### src/rtl/companion_care_scheduler.sv
// Round-robin care-action scheduler: latches feed/play/clean requests, issues one action pulse, then enforces a cooldown.
// Optional build macro COMPANION_AUTO_CARE_EN lets the status inputs raise requests while nothing is pending.
module companion_care_scheduler #(
  parameter int unsigned CLOCK_FREQ    = 50_000_000,
  parameter int unsigned COOLDOWN_SEC  = 2,
  parameter logic [31:0] HUNGER_THRESH = 32'd80,
  parameter logic [31:0] HAPPY_THRESH  = 32'd20,
  parameter logic [31:0] CLEAN_THRESH  = 32'd20
) (
  input  logic        clk,
  input  logic        rst,
  input  logic        req_feed,
  input  logic        req_play,
  input  logic        req_clean,
  input  logic [31:0] hunger,
  input  logic [31:0] happiness,
  input  logic [31:0] clean,
  output logic        feed,
  output logic        play,
  output logic        clean_up,
  output logic        busy,
  output logic [2:0]  pending,
  output logic        dropped
);

  localparam logic [31:0] COOLDOWN_CYCLES = 32'(COOLDOWN_SEC * CLOCK_FREQ);

  typedef enum logic [1:0] {IDLE, ISSUE, COOLDOWN} state_t;

  state_t      state_q;
  logic [31:0] cnt_q;
  logic [1:0]  rr_q, rr_d;
  logic [2:0]  pending_q, pending_d;
  logic [2:0]  act_q;
  logic        busy_q;
  logic        dropped_q, dropped_d;

  logic [2:0]  req_vec, auto_vec, auto_set, cand, gnt_oh, clr;
  logic [1:0]  gnt_idx, sel;
  logic        ready, do_grant;

  function automatic logic [1:0] wrap3(input logic [2:0] v);
    return 2'(v >= 3'd3 ? v - 3'd3 : v);
  endfunction

`ifndef COMPANION_AUTO_CARE_EN
  logic unused_status;
  assign unused_status = ^{hunger, happiness, clean, HUNGER_THRESH, HAPPY_THRESH, CLEAN_THRESH};
`endif

  always_comb begin
    req_vec  = {req_clean, req_play, req_feed};
    auto_vec = 3'b000;
`ifdef COMPANION_AUTO_CARE_EN
    auto_vec = {clean < CLEAN_THRESH, happiness < HAPPY_THRESH, hunger >= HUNGER_THRESH};
`endif
    // The last cooldown edge can grant directly, giving one action per COOLDOWN_CYCLES+1 cycles.
    ready    = (state_q == IDLE) || (state_q == COOLDOWN && cnt_q == 32'd0);
    auto_set = (ready && pending_q == 3'b000) ? auto_vec : 3'b000;
    cand     = pending_q | auto_set;
    gnt_oh   = 3'b000;
    gnt_idx  = 2'd0;
    sel      = 2'd0;
    // Walk from the farthest candidate back to rr so the nearest one wins.
    for (int k = 2; k >= 0; k--) begin
      sel = wrap3(3'(rr_q) + 3'(k));
      if (cand[sel]) begin
        gnt_oh      = 3'b000;
        gnt_oh[sel] = 1'b1;
        gnt_idx     = sel;
      end
    end
    do_grant  = ready && (cand != 3'b000);
    clr       = do_grant ? gnt_oh : 3'b000;
    // A request on the bit being granted re-sets it and is not counted as dropped.
    pending_d = ((pending_q | auto_set) & ~clr) | req_vec;
    dropped_d = |(req_vec & pending_q & ~clr);
    rr_d      = (gnt_idx == 2'd2) ? 2'd0 : gnt_idx + 2'd1;
  end

  always_ff @(posedge clk) begin
    if (rst) begin
      state_q   <= IDLE;
      cnt_q     <= 32'd0;
      rr_q      <= 2'd0;
      pending_q <= 3'b000;
      act_q     <= 3'b000;
      busy_q    <= 1'b0;
      dropped_q <= 1'b0;
    end else begin
      pending_q <= pending_d;
      dropped_q <= dropped_d;
      act_q     <= 3'b000;
      case (state_q)
        IDLE: begin
          if (do_grant) begin
            state_q <= ISSUE;
            act_q   <= gnt_oh;
            rr_q    <= rr_d;
            busy_q  <= 1'b1;
          end
        end
        ISSUE: begin
          if (COOLDOWN_CYCLES == 32'd0) begin
            state_q <= IDLE;
            busy_q  <= 1'b0;
          end else begin
            state_q <= COOLDOWN;
            cnt_q   <= COOLDOWN_CYCLES - 32'd1;
          end
        end
        COOLDOWN: begin
          if (cnt_q != 32'd0) begin
            cnt_q <= cnt_q - 32'd1;
          end else if (do_grant) begin
            state_q <= ISSUE;
            act_q   <= gnt_oh;
            rr_q    <= rr_d;
          end else begin
            state_q <= IDLE;
            busy_q  <= 1'b0;
          end
        end
        default: begin
          state_q <= IDLE;
          busy_q  <= 1'b0;
        end
      endcase
    end
  end

  assign feed     = act_q[0];
  assign play     = act_q[1];
  assign clean_up = act_q[2];
  assign busy     = busy_q;
  assign pending  = pending_q;
  assign dropped  = dropped_q;

endmodule
### config.mk
export PLATFORM = asap7
export DESIGN_NAME = companion_care_scheduler
export DESIGN_NICKNAME = d
export VERILOG_FILES = /design/src/rtl/companion_care_scheduler.sv
export SDC_FILE = /design/constraint.sdc
export NUM_CORES = 1
export LEC_CHECK = 0
export ABC_AREA = 1
export CAP_MARGIN = 0
export CORE_ASPECT_RATIO = 1.4
export CORE_MARGIN = 1
export CORE_UTILIZATION = 48
export CORNER = TC
export DETAILED_ROUTE_END_ITERATION = 16
export DONT_BUFFER_PORTS = 1
export GPL_TIMING_DRIVEN = 0
export PLACE_DENSITY = 0.75
export RECOVER_POWER = 25
export SYNTH_ARGS = -nofsm -noshare
export SYNTH_HDL_FRONTEND = slang
export SYNTH_SLANG_ARGS = --single-unit
### constraint.sdc
# times in ps, capacitances in fF
create_clock -name clk -period 340 [get_ports clk]
set_input_delay 68 -clock clk [delete_from_list [all_inputs] [get_ports clk]]
set_output_delay 68 -clock clk [all_outputs]
set_load 1 [all_outputs]
# Yosys cells after proc, flatten, opt, wreduce, memory -nomap -nowiden
# Cells that the tools add are included.
[op_classes]
add_sub_neg = 7
magnitude_cmp = 9
eq_ne = 7
n_mux = 38
bitwise = 6
n_reduce_logical = 17
[ops]
columns = ["operator", "n"]
rows = [
  ["one-hot mux 32 bit (2 select lines)", 1],
  ["logical NOT 32 bit", 1],
  ["two-way mux 32 bit", 1],
  ["nonzero test 32 bit", 1],
  ["subtractor 32 x 1 -> 32 bit, second input constant", 1],
  ["two-way mux 2 bit", 11],
  ["two-way mux 3 bit", 5],
  ["two-way mux 1 bit", 10],
  ["AND 3 bit", 3],
  ["< comparator 2 x 3 -> 1 bit, second input constant", 3],
  ["binary-select mux 1 bit (select 2 bit)", 3],
  ["demux 1 bit (select 2 bit)", 3],
  ["greater-or-equal comparator 2 x 1 -> 1 bit, second input constant", 3],
  ["greater-or-equal comparator 3 x 2 -> 1 bit, second input constant", 2],
  ["!= test 2 bit, second input constant", 3],
  ["one-hot mux 2 bit (3 select lines)", 1],
  ["one-hot mux 3 bit (2 select lines)", 1],
  ["AND reduction 2 bit", 3],
  ["subtractor 2 bit, second input constant", 3],
  ["logical AND 1 bit", 5],
  ["== test 2 bit, second input constant", 2],
  ["one-hot mux 2 bit (2 select lines)", 1],
  ["AND reduction 4 bit", 1],
  ["nonzero test 2 bit", 2],
  ["14 further kinds", 14],
]
[totals]
reg_bits = 44
output_inout_bits = 8

# Depth between registers and ports, before layout
# Gate-level depths: netlist of run 1.
[depth]
depth_word = 14
depth_mapped = 12

# Least setup slack after synthesis of run 1
# OpenSTA, ideal clock, no wires.
[synth_timing]
path_kind = "reg2reg"
from = "register cnt_q[0]"
to = "register cnt_q[11]"
setup_ps = 21.5
arrival_ps = 280.5
required_ps = 318.5
path_slack_ps = 38.0
path_stages_with_launch = 10
n_path_buf = 1
period_less_slack_ps = 302.0
path_cell_list = "DFFHQNx1 -> NAND2x2 -> NOR2x2 -> NAND2x2 -> NOR2x2 -> NAND2x2 -> AOI21x1 -> BUFx3 -> OR3x1 -> AOI21x1"
[synth_between]
elab_chain_len = 3
word_cells_on_any_way = 6
[synth_rtl]
columns = ["item", "line_no", "source"]
rows = [
  ["from (decl)", "31", "logic [31:0] cnt_q;"],
  ["from (signal assigned)", "109", "cnt_q <= COOLDOWN_CYCLES - 32'd1;"],
  ["from (signal assigned)", "114", "cnt_q <= cnt_q - 32'd1;"],
  ["subtractor 32 x 1 -> 32 bit / nonzero test 32 bit (equally long branches)", "114, 113", ""],
  ["two-way mux 32 bit / != test 2 x 1 -> 1 bit (equally long branches)", "--", ""],
  ["one-hot mux 32 bit (2 select lines) / AND reduction 2 bit (equally long branches)", "--", ""],
]
# Parallel ways exist; a longest one is shown, timed or not. The select of a mux whose other input is x is not followed.
# A chain may end at the register's enable or synchronous reset.

# Worst setup path after layout of run 1
[layout_timing]
from = "register cnt_q[0]"
to = "register cnt_q[5]"
# Same word-level chain as after synthesis.

==> metrics.cfg, run 1 <==
[outcome]
outcome = finished, final reports clean

[yosys]
mappedNetlistNets = 433
syn_inst = 332
ys_ff_latch = 44
yosysWarnings = 1
ys_top_cells_by_count = NOR2x1 (48), INVx1 (46), DFFHQNx1 (44)
async_flop_share_pct = 0
synth_area_um2 = 39.2
synth_most_common_cell = NOR2x1
syn_avg_cell_area_um2 = 0.118
ys_top_cells_by_area = DFFHQNx1 (33%), NOR2x1 (11%), NAND2x1 (9.4%), AOI21x1 (8.6%), OA21x2 (5.2%)
synthDistinctLibCells = 26
ys.flop_type = DFFHQNx1
synth_top_cell_area_share_pct = 32.7
yosysTopAreaCell = DFFHQNx1
ys_seq_area_share_pct = 32.7

[die]
dieArea_um2 = 122
initial_core_util_pct = 49.0
ioPinCount = 109
core_um2 = 80.2
dieWidth_um = 9.64
die_h_um = 12.7
rows = 39

[finish]
insertedDiodeCount = 0
drive_gt1_share_pct = 18.8
area_delta_synth_final_pct = 8.58
final_nets = 440

[setup_path]
arrival_ps = 376
worstSetupStartpointType = flop
cpMostUsedCell = NAND2x2
r2r-start = cnt_q[0]
crit_required_ps = 387
slowest_delay_ps = 83
crit_chain = NAND2x2 > NOR2x2 > NAND2x2 > NOR2x2 > NAND2x2 > AOI21x1 > INVx4 > NAND2x2 > OAI21x1 > INVx1 > AOI21x1
rr_worst_depth = 11
regToRegSetupSlack_ps = 11
r2r_end = cnt_q[5]
critPathMaxFanout = 8
end_kind = flop
crit_type = flop to flop
critPathSlowestCell = DFFHQNx2

[routing]
wl_m4_um = 35
finalWirelength_um = 667
ant_nets = 0
routed_via_density = 6.12
wl_m3_um = 368
dr.max_layer_used = M5
dr_total_vias = 2560
wl_per_cell_um = 1.60
wl_m2_um = 248
drt-initial-drc-count = 35
drcViolationCount = 0
drt_first_pass_iters = 3

[clock_network]
clock_sinks = 44
cts_tree = built
clk_pin_slew_ps = 43
clock-root-buffer = BUFx2
cts_setup_buffers = 0
htreeDepth = 2
postCtsHoldBufs = 0
worstSkewPairLatency_ps = 59
numCtsBuffers = 5
ctsLongestPathBuffers = 2

[sta]
fin_skew_ps = 5.97
final_hold_viol_count = 0
maxSlewViolCount = 0
worst_pin_slew_ps = 112
min_period_over_period_pct = 96.8
fmax_mhz = 3040
setup_viol = 0
rsz0062_at_grt = false
fin_ws_ps = 11.0
period_needed_ps = 329
relSlewSlack_pct = 65.1
finalSetupTns_ps = 0

[placed_design]
dpl.hpwl_um = 506
gp_congestion = 0.538
portBuffers = 0
pre_cts_slack_ps = 12.7

[grt]
grt_overflow = 0
grt_pass1_vias = 2432
grt_first_pass_wirelength_mm = 1.10
grt_usage_pct = 7.18
grt_start_max_net_pins = 15

[run]
cap_violations = 0

[pwr]
ir_worst_vdd_uv = 2860
power_density_nw_per_um2 = 12400
leakage_uw = 0.0341

[hold_path]
min_path_type = input pin to flop
worstHoldStart = req_play
holdPathStages = 1
min_to = pending[1]

-- layout by cell type, fill, tap and decap left out, types with 3 or more instances in the layout --
| cell | instances |
|---|---|
| AND2x2 | 11 |
| AND3x1 | 12 |
| AO21x1 | 13 |
| AOI21x1 | 29 |
| BUFx2 | 10 |
| BUFx3 | 3 |
| DFFHQNx1 | 43 |
| INVx1 | 46 |
| NAND2x1 | 42 |
| NAND2x2 | 6 |
| NAND3x1 | 8 |
| NOR2x1 | 48 |
| NOR2x2 | 3 |
| NOR3x1 | 4 |
| OA21x2 | 20 |
| OAI21x1 | 14 |
| OR3x1 | 13 |
-- how the worst max path moves through the flow --
stage	end	cells past startpoint	startpoint
after global routing	cnt_q[6]	11	cnt_q[0]
after floorplan	cnt_q[11]	9	cnt_q[0]
after detailed placement	cnt_q[6]	11	cnt_q[0]
after CTS	cnt_q[6]	11	cnt_q[0]
final	cnt_q[5]	11	cnt_q[0]
after global placement	cnt_q[6]	11	cnt_q[0]
-- stage by stage --
stage	cell area (um2)	utilization, %	power, uW	hold WS (ps)	instances
finish	42.6	53.2	527	8.53	418
global route	42.6	53.2	545	4.01	418
CTS	42.6	53.1	529	7.58	418
detailed placement	41.5	51.8	423	67.4	410
global placement	41.5	51.8	420	66.4	410
floorplan	39.2	-	402	64.3	332
-- final cells by class --
cell class / instances / area (um2)
well taps: 78 / 2.27
inverters: 48 / 2.16
multi-input cells: 232 / 23.6
clock inverters: 1 / 0.0729
plain buffers: 8 / 0.627
fillers: 460 / 37.6
clock buffers: 7 / 1.01
flip-flops and latches: 44 / 12.8
-- report_power, final --
part / switching (uW) / leakage (uW) / internal [uW] / total (uW)
registers: 24.4 / 0.00990 / 183 / 207
logic: 128 / 0.0227 / 80.8 / 209
clock network: 54.0 / 0.00144 / 57.6 / 112
-- cells by family (layout without fill, tap and decap cells) --
| kind of cell | Yosys count | count (layout) | synth area share (%) |
|---|---|---|---|
| and+or+nand+nor | 152 | 152 | 37.6 |
| AOI/OAI and AO/OA | 78 | 78 | 21.8 |
| buffers and inverters | 56 | 64 | 7.10 |
| DFF | 44 | 44 | 32.7 |
| xor gates and xnor gates | 2 | 2 | 0.817 |
-- state kept, by name, indices dropped and copies added (netlist names) --
| register | count |
|---|---|
| act_q | 3 |
| busy | 1 |
| cnt_q | 32 |
| dropped | 1 |
| pending | 3 |
| rr_q | 2 |
| state_q | 2 |
-- repair_timing --
action | in CTS | in global routing
resized for setup | 0 | 1
endpoints found under the setup margin | 0 | 3
endpoints found under the hold margin | 0 | 0
-- metal layers --
metal,track usage (%),vias to the layer above
M1,-,1076
M2,14.6,1401
M3,16.0,72
M4,1.96,11
M5,2.13,0
M6,0,0
M7,0,-
-- critical path, delay by kind of cell (launching register included) --
kind	cells	cell delay, ps
flops	1	83
compound gates	3	60
simple gates	6	131
buf+inv	2	39
Power figures use the tool's default switching activity.
==> run 2: changes to the inputs <==
- CORE_ASPECT_RATIO: 1.4 -> 1.2
==> run 2 against run 1 <==
Register-to-register slack better by 4 ps. Critical path depth down 1. First-iteration DRC count up 49%. Global-route usage about the same. Non-clock buffer count up 8. Routed wire length up 0.30%. Total power up 1.5%. Worst setup slack better by 3.9 ps. Clock skew up 0.60 ps. Sequential share of layout area down 0.37 points. Final cell count up 0.48%. Via count up 2.8%. Critical path type unchanged. Largest power group unchanged.
==> metrics.cfg, run 2 (synthesis results as in run 1) <==
[die]
dieWidth_um = 10.3  ; was 9.64 um
initial_core_util_pct = 49.2  ; was 49.0%
ioPinCount = 109  ; unchanged
dieArea_um2 = 122  ; about the same
core_um2 = 79.8  ; was 80.2 um2
die_h_um = 11.9  ; was 12.7 um
rows = 36  ; was 39

[finish]
layout.cells.most_common = NOR2x1  ; unchanged
n_fill_cell = 438  ; was 460
most-common-layout-cells = NOR2x1 (48), INVx1 (46), DFFHQNx1 (43)  ; unchanged
regMostFlops = cnt_q  ; unchanged
final_nets = 448  ; was 440
multiInputGateArea_um2 = 23.6  ; unchanged
area_delta_synth_final_pct = 9.92  ; was 8.58%
largest_register_ffs = 32  ; unchanged
insertedDiodeCount = 0  ; unchanged
seq_area_um2 = 12.8  ; unchanged
drive_gt1_share_pct = 20.7  ; was 18.8%
utilization_pct = 54.1  ; was 53.2%

[grt]
grt_overflow = 0  ; unchanged
grt_usage_pct = 7.16  ; was 7.18%
grt_start_max_net_pins = 15  ; unchanged
grt_first_pass_wirelength_mm = 1.11  ; was 1.10 mm
grt_pass1_vias = 2484  ; was 2432

[pwr]
power.share.sequential_pct = 38.2  ; was 39.3%
ir_worst_vdd_uv = 3600  ; was 2860 uV
pwr-share-comb_pct = 41.1  ; was 39.6%
leakage_uw = 0.0352  ; was 0.0341 uW
clock_power_share_pct = 20.7  ; was 21.2%
sw_frac_of_total_pct = 38.7  ; was 39.1%
p_int_uw = 328  ; was 321 uW
power_density_nw_per_um2 = 12400  ; about the same
switchingPower_uw = 207  ; was 206 uW

[setup_path]
r2r_end = cnt_q[18]  ; was cnt_q[5]
arrival_ps = 367  ; was 376 ps
crit_type = flop to flop  ; unchanged
crit_required_ps = 382  ; was 387 ps
r2r-start = cnt_q[5]  ; was cnt_q[0]
critPathMaxFanout = 9  ; was 8
worstSetupStartpointType = flop  ; unchanged
rr_worst_depth = 10  ; was 11
cp-startpoint = cnt_q[5]  ; was cnt_q[0]
regToRegSetupSlack_ps = 15  ; was 11 ps
end_kind = flop  ; unchanged

[clock_network]
clock-root-buffer = BUFx2  ; unchanged
postCtsHoldBufs = 0  ; unchanged
cts_tree = built  ; unchanged
ctsLongestPathBuffers = 2  ; unchanged
clock_sinks = 44  ; unchanged
numCtsBuffers = 5  ; unchanged
worstSkewPairLatency_ps = 58  ; was 59 ps
clk_pin_slew_ps = 44  ; was 43 ps
htreeDepth = 2  ; unchanged

[sta]
rsz0062_at_grt = false  ; unchanged
relSlewSlack_pct = 64.7  ; was 65.1%
fmax_mhz = 3080  ; was 3040 MHz
final_hold_viol_count = 0  ; unchanged
setup_viol = 0  ; unchanged
maxSlewViolCount = 0  ; unchanged
period_needed_ps = 325  ; was 329 ps
finalSetupTns_ps = 0  ; unchanged
min_period_over_period_pct = 95.6  ; was 96.8%
fin_skew_ps = 6.57  ; was 5.97 ps
worst_pin_slew_ps = 113  ; was 112 ps

[routing]
ant_nets = 0  ; unchanged
finalWirelength_um = 669  ; was 667 um
wl_m2_um = 251  ; was 248 um
dr_total_vias = 2631  ; was 2560
routed_via_density = 6.26  ; was 6.12
drt-initial-drc-count = 52  ; was 35
wl_m3_um = 358  ; was 368 um
drt_first_pass_iters = 2  ; was 3
wl_per_cell_um = 1.59  ; was 1.60 um
wl_m4_um = 49  ; was 35 um
drcViolationCount = 0  ; unchanged

[run]
cap_violations = 0  ; unchanged

[placed_design]
portBuffers = 0  ; unchanged
dpl.hpwl_um = 510  ; was 506 um
gp_congestion = 0.546  ; was 0.538

[outcome]
outcome = finished, final reports clean  ; unchanged

[hold_path]
min_to = pending[1]  ; unchanged
holdPathStages = 1  ; unchanged
worstHoldStart = req_play  ; unchanged
min_path_type = input pin to flop  ; unchanged

## run 2: changes by cell type in the layout (fill, tap and decap cells not counted), sizes merged
cell | before | now
BUF | 15 | 23
## run 2: layout make-up
cell class	instances	share of cell area (%)
Multi-Input combinational cell	232	54.8
Clock buffer	7	2.33
Inverter	48	5.00
Sequential cell	44	29.8
Tap cell	72	4.87
Clock inverter	1	0.169
Buffer	8	1.45
Timing Repair Buffer	8	1.62
## run 2: metrics by stage
stage / instances / cell area [um2] / total power [uW] / hold slack (ps) / setup slack [ps]
after detailed placement: 404 / 41.3 / 423 / 67.9 / 10.8
after global placement: 404 / 41.3 / 420 / 68.9 / 15.7
final: 420 / 43.1 / 535 / 10.4 / 14.9
after CTS: 412 / 42.4 / 528 / 9.80 / 3.51
after global routing: 420 / 43.1 / 552 / 7.51 / 2.90
after floorplan: 332 / 39.2 / 402 / 64.3 / 38.0
## run 2: power groups by stage
stage	registers [uW]	clock network, uW	logic [uW]
2_1_floorplan	211	0	191
3_3_place_gp	214	0	207
3_5_place_dp	214	0	209
4_1_cts	207	112	209
5_1_grt	206	116	230
6_report	205	111	220
## run 2: critical path: stages (launching register included)
cell and delay [ps]:
DFFHQNx1 75, NAND2x2 25, NOR2x1 24, NAND2x2 23, NOR2x2 20, AO21x1 25
BUFx3 28, INVx2 28, NAND2x1 21, AND2x2 26, AOI21x1 11
## run 2: what timing repair did
action,4_1_cts,5_1_grt
setup buffers,0,8
setup endpoints to repair,0,12
resized for setup,0,1
## run 2: worst max path at each step
| stage | to | slack, ps | cells past startpoint |
|---|---|---|---|
| 2_1_floorplan | cnt_q[11] | 38 | 9 |
| 3_3_place_gp | cnt_q[6] | 16 | 11 |
| 3_5_place_dp | cnt_q[5] | 11 | 11 |
| 4_1_cts | cnt_q[6] | 4 | 11 |
| 5_1_grt | cnt_q[6] | 3 | 11 |
| 6_report | cnt_q[18] | 15 | 10 |
## run 2: metal layers
layer | track usage [%] | part of all wire, %
M3 | 16.1 | 54
M6 | 0 | 0
M7 | 0 | 0
M2 | 14.8 | 38
M5 | 1.75 | 1.5
M4 | 1.76 | 7.3
==> run 3: changes to the inputs <==
- REMOVE_ABC_BUFFERS: default -> 1
==> run 3 against run 2 <==
Fmax rose by 0.51%. Sequential share of layout area rose by 0.62 points. Register-to-register slack improved by 2 ps. Cell area fell by 2.0%. Non-clock buffer count fell by 11. Critical path depth rose by 1. Flip-flop and latch count did not move. Core utilization fell by 1.1 points. Combinational power fell by 5%. Largest power group unchanged.
==> metrics.cfg, run 3 (synthesis results as in run 1) <==
[routing]
finalWirelength_um = 663  ; was 669 um
dr_total_vias = 2577  ; was 2631
drt_first_pass_iters = 2  ; unchanged
routed_via_density = 6.30  ; was 6.26
ant_nets = 0  ; unchanged
wl_per_cell_um = 1.62  ; was 1.59 um
drt-initial-drc-count = 42  ; was 52
drcViolationCount = 0  ; unchanged

[sta]
relSlewSlack_pct = 62.7  ; was 64.7%
worst_pin_slew_ps = 119  ; was 113 ps
final_hold_viol_count = 0  ; unchanged
fin_skew_ps = 5.32  ; was 6.57 ps
fmax_mhz = 3090  ; was 3080 MHz
period_needed_ps = 323  ; was 325 ps
min_period_over_period_pct = 95.1  ; was 95.6%
rsz0062_at_grt = false  ; unchanged
maxSlewViolCount = 0  ; unchanged
setup_viol = 0  ; unchanged

[finish]
largest_register_ffs = 32  ; unchanged
final_nets = 437  ; was 448
insertedDiodeCount = 0  ; unchanged
utilization_pct = 53.0  ; was 54.1%
final_cell_count_no_fill = 409  ; was 420
drive_gt1_share_pct = 18.7  ; was 20.7%
most-common-layout-cells = NOR2x1 (47), INVx1 (46), DFFHQNx1 (43)  ; was NOR2x1 (48), INVx1 (46), DFFHQNx1 (43)
regMostFlops = cnt_q  ; unchanged
layout.cells.most_common = NOR2x1  ; unchanged
area_delta_synth_final_pct = 7.69  ; was 9.92%

[setup_path]
crit_required_ps = 383  ; was 382 ps
crit_type = flop to flop  ; unchanged
critPathMaxFanout = 8  ; was 9
end_kind = flop  ; unchanged
worstSetupStartpointType = flop  ; unchanged
arrival_ps = 367  ; about the same

[run]
cap_violations = 0  ; unchanged

[clock_network]
htreeDepth = 2  ; unchanged
cts_tree = built  ; unchanged
ctsLongestPathBuffers = 2  ; unchanged
worstSkewPairLatency_ps = 58  ; about the same
clk_pin_slew_ps = 42  ; was 44 ps
clock_sinks = 44  ; unchanged
clock-root-buffer = BUFx2  ; unchanged
numCtsBuffers = 5  ; unchanged

[grt]
grt_pass1_vias = 2458  ; was 2484
grt_overflow = 0  ; unchanged
grt_start_max_net_pins = 19  ; was 15
grt_usage_pct = 7.20  ; was 7.16%
grt_first_pass_wirelength_mm = 1.10  ; was 1.11 mm

[placed_design]
dpl.hpwl_um = 463  ; was 510 um
portBuffers = 0  ; unchanged
gp_congestion = 0.522  ; was 0.546
dpl.cell_count = 396  ; was 404

[die]
ioPinCount = 109  ; unchanged
core_um2 = 79.8  ; unchanged
dieArea_um2 = 122  ; unchanged
initial_core_util_pct = 49.2  ; unchanged
rows = 36  ; unchanged
die_h_um = 11.9  ; unchanged
dieWidth_um = 10.3  ; unchanged

[pwr]
ir_worst_vdd_uv = 2880  ; was 3600 uV
leakage_uw = 0.0338  ; was 0.0352 uW
power_density_nw_per_um2 = 12400  ; about the same

[hold_path]
min_path_type = input pin to flop  ; unchanged

[outcome]
outcome = finished, final reports clean  ; unchanged

run 3: changes by cell type in the layout (fill, tap and decap cells not counted):
cell / previous run / this run
AO21x1: 13 / 12
INVx3: 1 / 0
BUFx2: 10 / 8
BUFx3: 11 / 2
BUFx6f: 0 / 1
BUFx10: 1 / 0
NOR2x2: 3 / 4
BUFx4f: 0 / 1
AO21x2: 0 / 1
NOR2x1: 48 / 47
run 3: final cells by class:
class | count | area [um2]
Tap cell | 72 | 2.10
Sequential cell | 44 | 12.8
Inverter | 48 | 2.16
Multi-Input combinational cell | 232 | 23.7
Fill cell | 431 | 37.5
Timing Repair Buffer | 5 | 0.467
Clock buffer | 8 | 0.991
run 3: path summary, 6_finish.rpt:
path                            cells past startpoint  slack, ps         to     start
worst max-delay path                               11         17  cnt_q[31]  cnt_q[4]
worst min-delay path                                2          9    dropped  req_play
worst max register to register                     11         17  cnt_q[31]  cnt_q[4]
worst min register to register                      2         66       busy      busy
run 3: repair_timing:
action | 4_1_cts | 5_1_grt
setup endpoints to repair | 19 | 15
resized for setup | 1 | 2
pin swaps | 0 | 0
hold buffers | 2 | 0
setup buffers | 3 | 0
endpoints found under the hold margin | 13 | 0
run 3: per-stage QoR:
step	worst slack, ps	TNS [ps]	power [uW]	cell area, um2	hold slack (ps)
2_1_floorplan	-10.5	-10.5	397	38.6	62.7
3_5_place_dp	-67.4	-607	417	40.7	66.0
4_1_cts	0.437	0	523	42.2	7.86
5_1_grt	5.75	0	541	42.3	3.69
3_3_place_gp	-70.1	-639	415	40.7	65.5
6_report	16.6	0	522	42.3	9.18
run 3: power by group:
part           switching, uW  internal (uW)  leakage (uW)  total (uW)
combinational            127           82.7        0.0226         210
sequential              24.4            183       0.00990         207
clock                   52.6           52.2       0.00126         105
total                    204            318        0.0338         522
run 3: critical path, cell delays in order (launching register included):
cell	delay (ps)
DFFHQNx1	76
NAND2x2	28
NOR2x1	25
NAND2x2	21
NOR2x2	19
NAND2x2	19
AOI21x1	22
BUFx6f	32
BUFx3	26
NOR2x1	14
NAND2x1	11
AOI21x1	12
run 3: layer usage:
layer / share of wire (%) / up-vias / GRT usage, % / wire length (um)
M1: - / 1070 / - / -
M2: 40 / 1397 / 15.5 / 262
M3: 51 / 99 / 15.2 / 340
M4: 7.2 / 11 / 2.14 / 48
M5: 1.7 / 0 / 1.99 / 11
M6: 0 / 0 / 0 / 0
M7: 0 / - / 0 / 0
